### src/rtl/cpu_pkg.sv
// Shared constants for the register-file / bus / MDR datapath.
package cpu_pkg;

  localparam int DATA_W     = 32;
  localparam int REG_ADDR_W = 4;
  localparam int NUM_REGS   = 1 << REG_ADDR_W;
  localparam int SEL_W      = 5;

  localparam logic [31:0] MEM_DATA = 32'hDEADBEEF;

  localparam logic [SEL_W-1:0] SEL_REG_MIN = 5'd0;
  localparam logic [SEL_W-1:0] SEL_REG_MAX = 5'd15;
  localparam logic [SEL_W-1:0] SEL_MDR     = 5'd21;

  // Register codes occupy the whole lower half of the select space.
  function automatic logic sel_is_reg(input logic [SEL_W-1:0] sel);
    return (sel >= SEL_REG_MIN) && (sel <= SEL_REG_MAX);
  endfunction

endpackage

### src/rtl/mdr_reg.sv
// Memory data register: loads either the bus or the constant memory word.
module mdr_reg #(
  parameter int                DATA_W   = cpu_pkg::DATA_W,
  parameter logic [DATA_W-1:0] MEM_DATA = DATA_W'(cpu_pkg::MEM_DATA)
) (
  input  logic              clk,
  input  logic              reset,
  input  logic              load,
  input  logic              read,
  input  logic [DATA_W-1:0] bus_i,
  output logic [DATA_W-1:0] mdr_o
);

  logic [DATA_W-1:0] mdr_q;
  logic [DATA_W-1:0] mdr_d;

  // bus_i may be mdr_o itself; the register breaks that path, so no loop.
  always_comb begin
    mdr_d = mdr_q;
    if (load) begin
      mdr_d = read ? MEM_DATA : bus_i;
    end
  end

  always_ff @(posedge clk) begin
    if (reset) begin
      mdr_q <= '0;
    end else begin
      mdr_q <= mdr_d;
    end
  end

  assign mdr_o = mdr_q;

endmodule

### src/rtl/cpu_top.sv
// Datapath slice: 16-entry register file, source-select bus mux and the MDR.
module cpu_top #(
  parameter int                DATA_W   = cpu_pkg::DATA_W,
  parameter logic [DATA_W-1:0] MEM_DATA = DATA_W'(cpu_pkg::MEM_DATA)
) (
  input  logic              clk,
  input  logic              reset,
  input  logic              load,
  input  logic [3:0]        addr_in,
  input  logic [3:0]        addr_out,
  input  logic [DATA_W-1:0] data_in,
  input  logic [4:0]        reg_out_select,
  input  logic              read,
  output logic [DATA_W-1:0] bus_out,
  output logic [DATA_W-1:0] mdr_out
);
  import cpu_pkg::*;

  logic [DATA_W-1:0] regs_q [NUM_REGS];
  logic [DATA_W-1:0] reg_rd;
  logic [DATA_W-1:0] mdr_val;
  logic [DATA_W-1:0] bus_val;

  always_ff @(posedge clk) begin
    if (reset) begin
      for (int i = 0; i < NUM_REGS; i++) begin
        regs_q[i] <= '0;
      end
    end else if (load) begin
      regs_q[addr_in] <= data_in;
    end
  end

  assign reg_rd = regs_q[addr_out];

  always_comb begin
    bus_val = '0;
    if (sel_is_reg(reg_out_select)) begin
      bus_val = reg_rd;
    end else if (reg_out_select == SEL_MDR) begin
      bus_val = mdr_val;
    end
  end

  // The MDR samples the pre-edge bus, so a same-edge register write is not seen.
  mdr_reg #(
    .DATA_W  (DATA_W),
    .MEM_DATA(MEM_DATA)
  ) u_mdr (
    .clk  (clk),
    .reset(reset),
    .load (load),
    .read (read),
    .bus_i(bus_val),
    .mdr_o(mdr_val)
  );

  assign bus_out = bus_val;
  assign mdr_out = mdr_val;

endmodule

### config.mk
export PLATFORM = asap7
export DESIGN_NAME = cpu_top
export DESIGN_NICKNAME = d
export VERILOG_FILES = /design/src/rtl/cpu_pkg.sv /design/src/rtl/mdr_reg.sv /design/src/rtl/cpu_top.sv
export SDC_FILE = /design/constraint.sdc
export NUM_CORES = 1
export LEC_CHECK = 0
export BUFFER_PORTS_ARGS = -buffer_cell BUFx2_ASAP7_75t_R
export CAP_MARGIN = 25
export CORE_UTILIZATION = 35
export CORNER = BC
export CTS_BUF_LIST = BUFx4_ASAP7_75t_R BUFx8_ASAP7_75t_R BUFx16f_ASAP7_75t_R
export CTS_CLUSTER_SIZE = 24
export DETAILED_ROUTE_END_ITERATION = 16
export SYNTH_ARGS = -nofsm -noshare
export SYNTH_HDL_FRONTEND = slang
export SYNTH_SLANG_ARGS = --single-unit
### constraint.sdc
# times in ps, capacitances in fF
create_clock -name clk -period 250 [get_ports clk]
set_input_delay 25 -clock clk [delete_from_list [all_inputs] [get_ports clk]]
set_output_delay 25 -clock clk [all_outputs]
set_load 5 [all_outputs]
==> metrics <==
outcome finished, violations left; failing checks setup timing; hold crit path type in -> reg; final count of negative-setup-slack endpoints 32; worst vdd ir 0.008810 V; max-cap violations 0; port bufs 112; DRT M2 WL 4.242 mm; HPWL Detailed 6.623 mm; Vias/cell 8.337; initial DRC count 703; hold depth 4; area grow syn2layout 10.01%; f_max 3743 MHz; pre-CTS WS 3.211 ps; Rows 122; Final Skew 8.945 ps; WL final 10.49 mm; Synth Register Bits 544; crit path kind reg -> out; CP peak stage delay 42 ps; CTS tree done; Die Ht 35.20 um; gr usage total 9.856%; synth unique cells 25; worst slew pin tran 308.9 ps; minimum clock period 267.2 ps; gr ovfl total 0; Initial Util 35.32%; Startpoint Class register; drt first pass iters 6; pin count of the biggest net entering global routing 123; Nets 3,180; most common cell after layout, fill and taps aside DFFHQNx1; Clock Path Buffers 3; Mapped Nets 3,029; Fin. Hold Viols 0; Post-Synthesis Cell Area 385.7 sq um; CTS buffer count 29; layout cell share with drive strength beyond 1 40.15%; CTS Sinks 544; Top-Level Pins 113; Util after Layout 38.85%; vias in the first global route 24,586; H-tree levels 1; Clk Latency, worst-skew pair 80 ps; Post-Syn Area per Cell 0.1294 sq um; Slew Limit Fails 0; Worst EP required 225 ps; DR vias 28,820; n_diodes 0; Worst R2R Path Depth 7; Core Area 1092 sq um; gate count of the mapped netlist 2,980; critical-path cell list NAND2x1 -> OA211x2 -> OR4x1 -> AOI22x1 -> OAI21x1 -> BUFx3; routed wl M4 893 um; worst setup margin -17.20 ps; power density over the cells 16,110 nW/um^2; register area share after synthesis 41.12%; Final Cycle Share 106.9%; commonest cells after routing, fill and taps aside 544 x DFFHQNx1, 520 x OA21x2, 324 x INVx1; CTS root buffer BUFx8; Routability Congestion 0.5582; WP depth 6; Crit path buffers/inverters 1; CP Data Arrival Time 242 ps; first-pass GRT wire length 15.17 mm; RSZ-0062 raised after global routing yes; Worst path slowest cell DFFHQNx1; CP Max Fanout 2; # DRC 0; Clock transition at path regs 21 ps; Crit path max-delay family compound AO/OA/AOI/OAI gates; Avg WL per Cell 3.036 um; die width 35.20 um; Worst slew margin 3.481%; leakage 304.7 nW; CP Capture Type output port; remaining antenna violation count after routing 0; Yosys warnings 1; Total Die Area 1239 sq um; routed wl M3 5.127 mm
==> per-layer routing <==
| metal | vias up | track usage [%] | part of all wire (%) |
|---|---|---|---|
| M5 | 2 | 1.367 | 2.2 |
| M7 | - | 0 | 0.019 |
| M3 | 1519 | 20.18 | 49 |
| M2 | 16419 | 24.37 | 40 |
| M4 | 132 | 1.853 | 8.5 |
| M1 | 10746 | - | - |
| M6 | 2 | 0 | 0 |
==> sequential cells by signal (all words and copies together) (netlist names) <==
| name | flops |
|---|---|
| u_mdr.mdr_o | 32 |
| regs_q | 512 |
==> cells in the mapped netlist <==
master / number / share of area (%)
INVx3: 1 / 0.019
OR3x1: 69 / 1.6
BUFx2: 266 / 5.0
AO32x1: 176 / 5.3
BUFx4f: 7 / 0.21
AO221x2: 24 / 1.0
OA211x2: 184 / 5.6
INVx1: 326 / 3.7
NOR2x1: 41 / 0.93
OAI22x1: 8 / 0.30
OA21x2: 520 / 14
AO33x2: 11 / 0.42
OR2x2: 1 / 0.023
OR4x1: 42 / 1.1
NAND2x1: 265 / 6.0
AND4x1: 3 / 0.079
OA22x2: 1 / 0.038
BUFx3: 39 / 0.88
AOI22x1: 8 / 0.30
BUFx12f: 2 / 0.14
OAI21x1: 293 / 8.9
BUFx6f: 16 / 0.60
AND2x2: 8 / 0.18
DFFHQNx1: 544 / 41
AO21x1: 125 / 2.8
==> timing repair <==
action                                  CTS  global route
resized for setup                        80             0
hold buffers                             96             0
endpoints found under the hold margin   522             0
setup buffers                            69            18
pin swaps                                90            41
endpoints found under the setup margin   32            32
==> logic make-up (layout without fill, tap and decap cells) <==
logic type      after synthesis  after routing  share of synthesized area [%]
compound gates             1350           1350                          38.40
buf+inv                     657            828                          10.58
simple gates                429            429                          9.899
flops                       544            544                          41.12
==> area by class of cell <==
cell class              instances  area [sq um]
flip-flops and latches        544         158.6
fillers                      5162         667.8
inverters                     327         14.38
repair buffers                450         43.48
clock inverters                 9        0.8602
well taps                     306         8.923
clock buffers                  42         11.28
multi-input cells            1779         186.8
==> power by group <==
part | total, W | internal (W) | switching [W]
clock network | 0.00248 | 0.00128 | 0.00120
logic | 0.000918 | 0.000391 | 0.000527
registers | 0.00344 | 0.00339 | 0.0000473
==> path summary, 6_finish.rpt <==
check                                                   from                           end  slack, ps
worst max register to register  regs_q[15][22]$_SDFFCE_PN0P_  u_mdr.mdr_o[22]$_SDFFE_PP0P_         82
worst max-delay path              regs_q[5][8]$_SDFFCE_PN0P_                    bus_out[8]        -17
worst min-delay path                              data_in[3]   regs_q[13][3]$_SDFFCE_PN0P_          4
worst min register to register  u_mdr.mdr_o[29]$_SDFFE_PP0P_  u_mdr.mdr_o[29]$_SDFFE_PP0P_         41
==> worst min-delay path, cell delays in order <==
cell	delay, ps
BUFx2	12
BUFx2	13
BUFx2	23
OA21x2	21
==> metrics by stage <==
step | power (W) | cell area (sq um) | std cells | hold slack [ps] | setup TNS [ps]
3_5_place_dp | 0.004390 | 395.7 | 3223 | 40.03 | 0
3_3_place_gp | 0.004389 | 395.7 | 3223 | 40.28 | 0
6_report | 0.006834 | 424.3 | 3457 | 3.962 | -311.8
2_1_floorplan | 0.004219 | 385.7 | 2980 | 28.58 | 0
4_1_cts | 0.006846 | 422.7 | 3439 | 0.2461 | -468.2
5_1_grt | 0.006971 | 424.3 | 3457 | 0.3956 | -617.1
No activity file was read; power rests on OpenSTA's default activity.
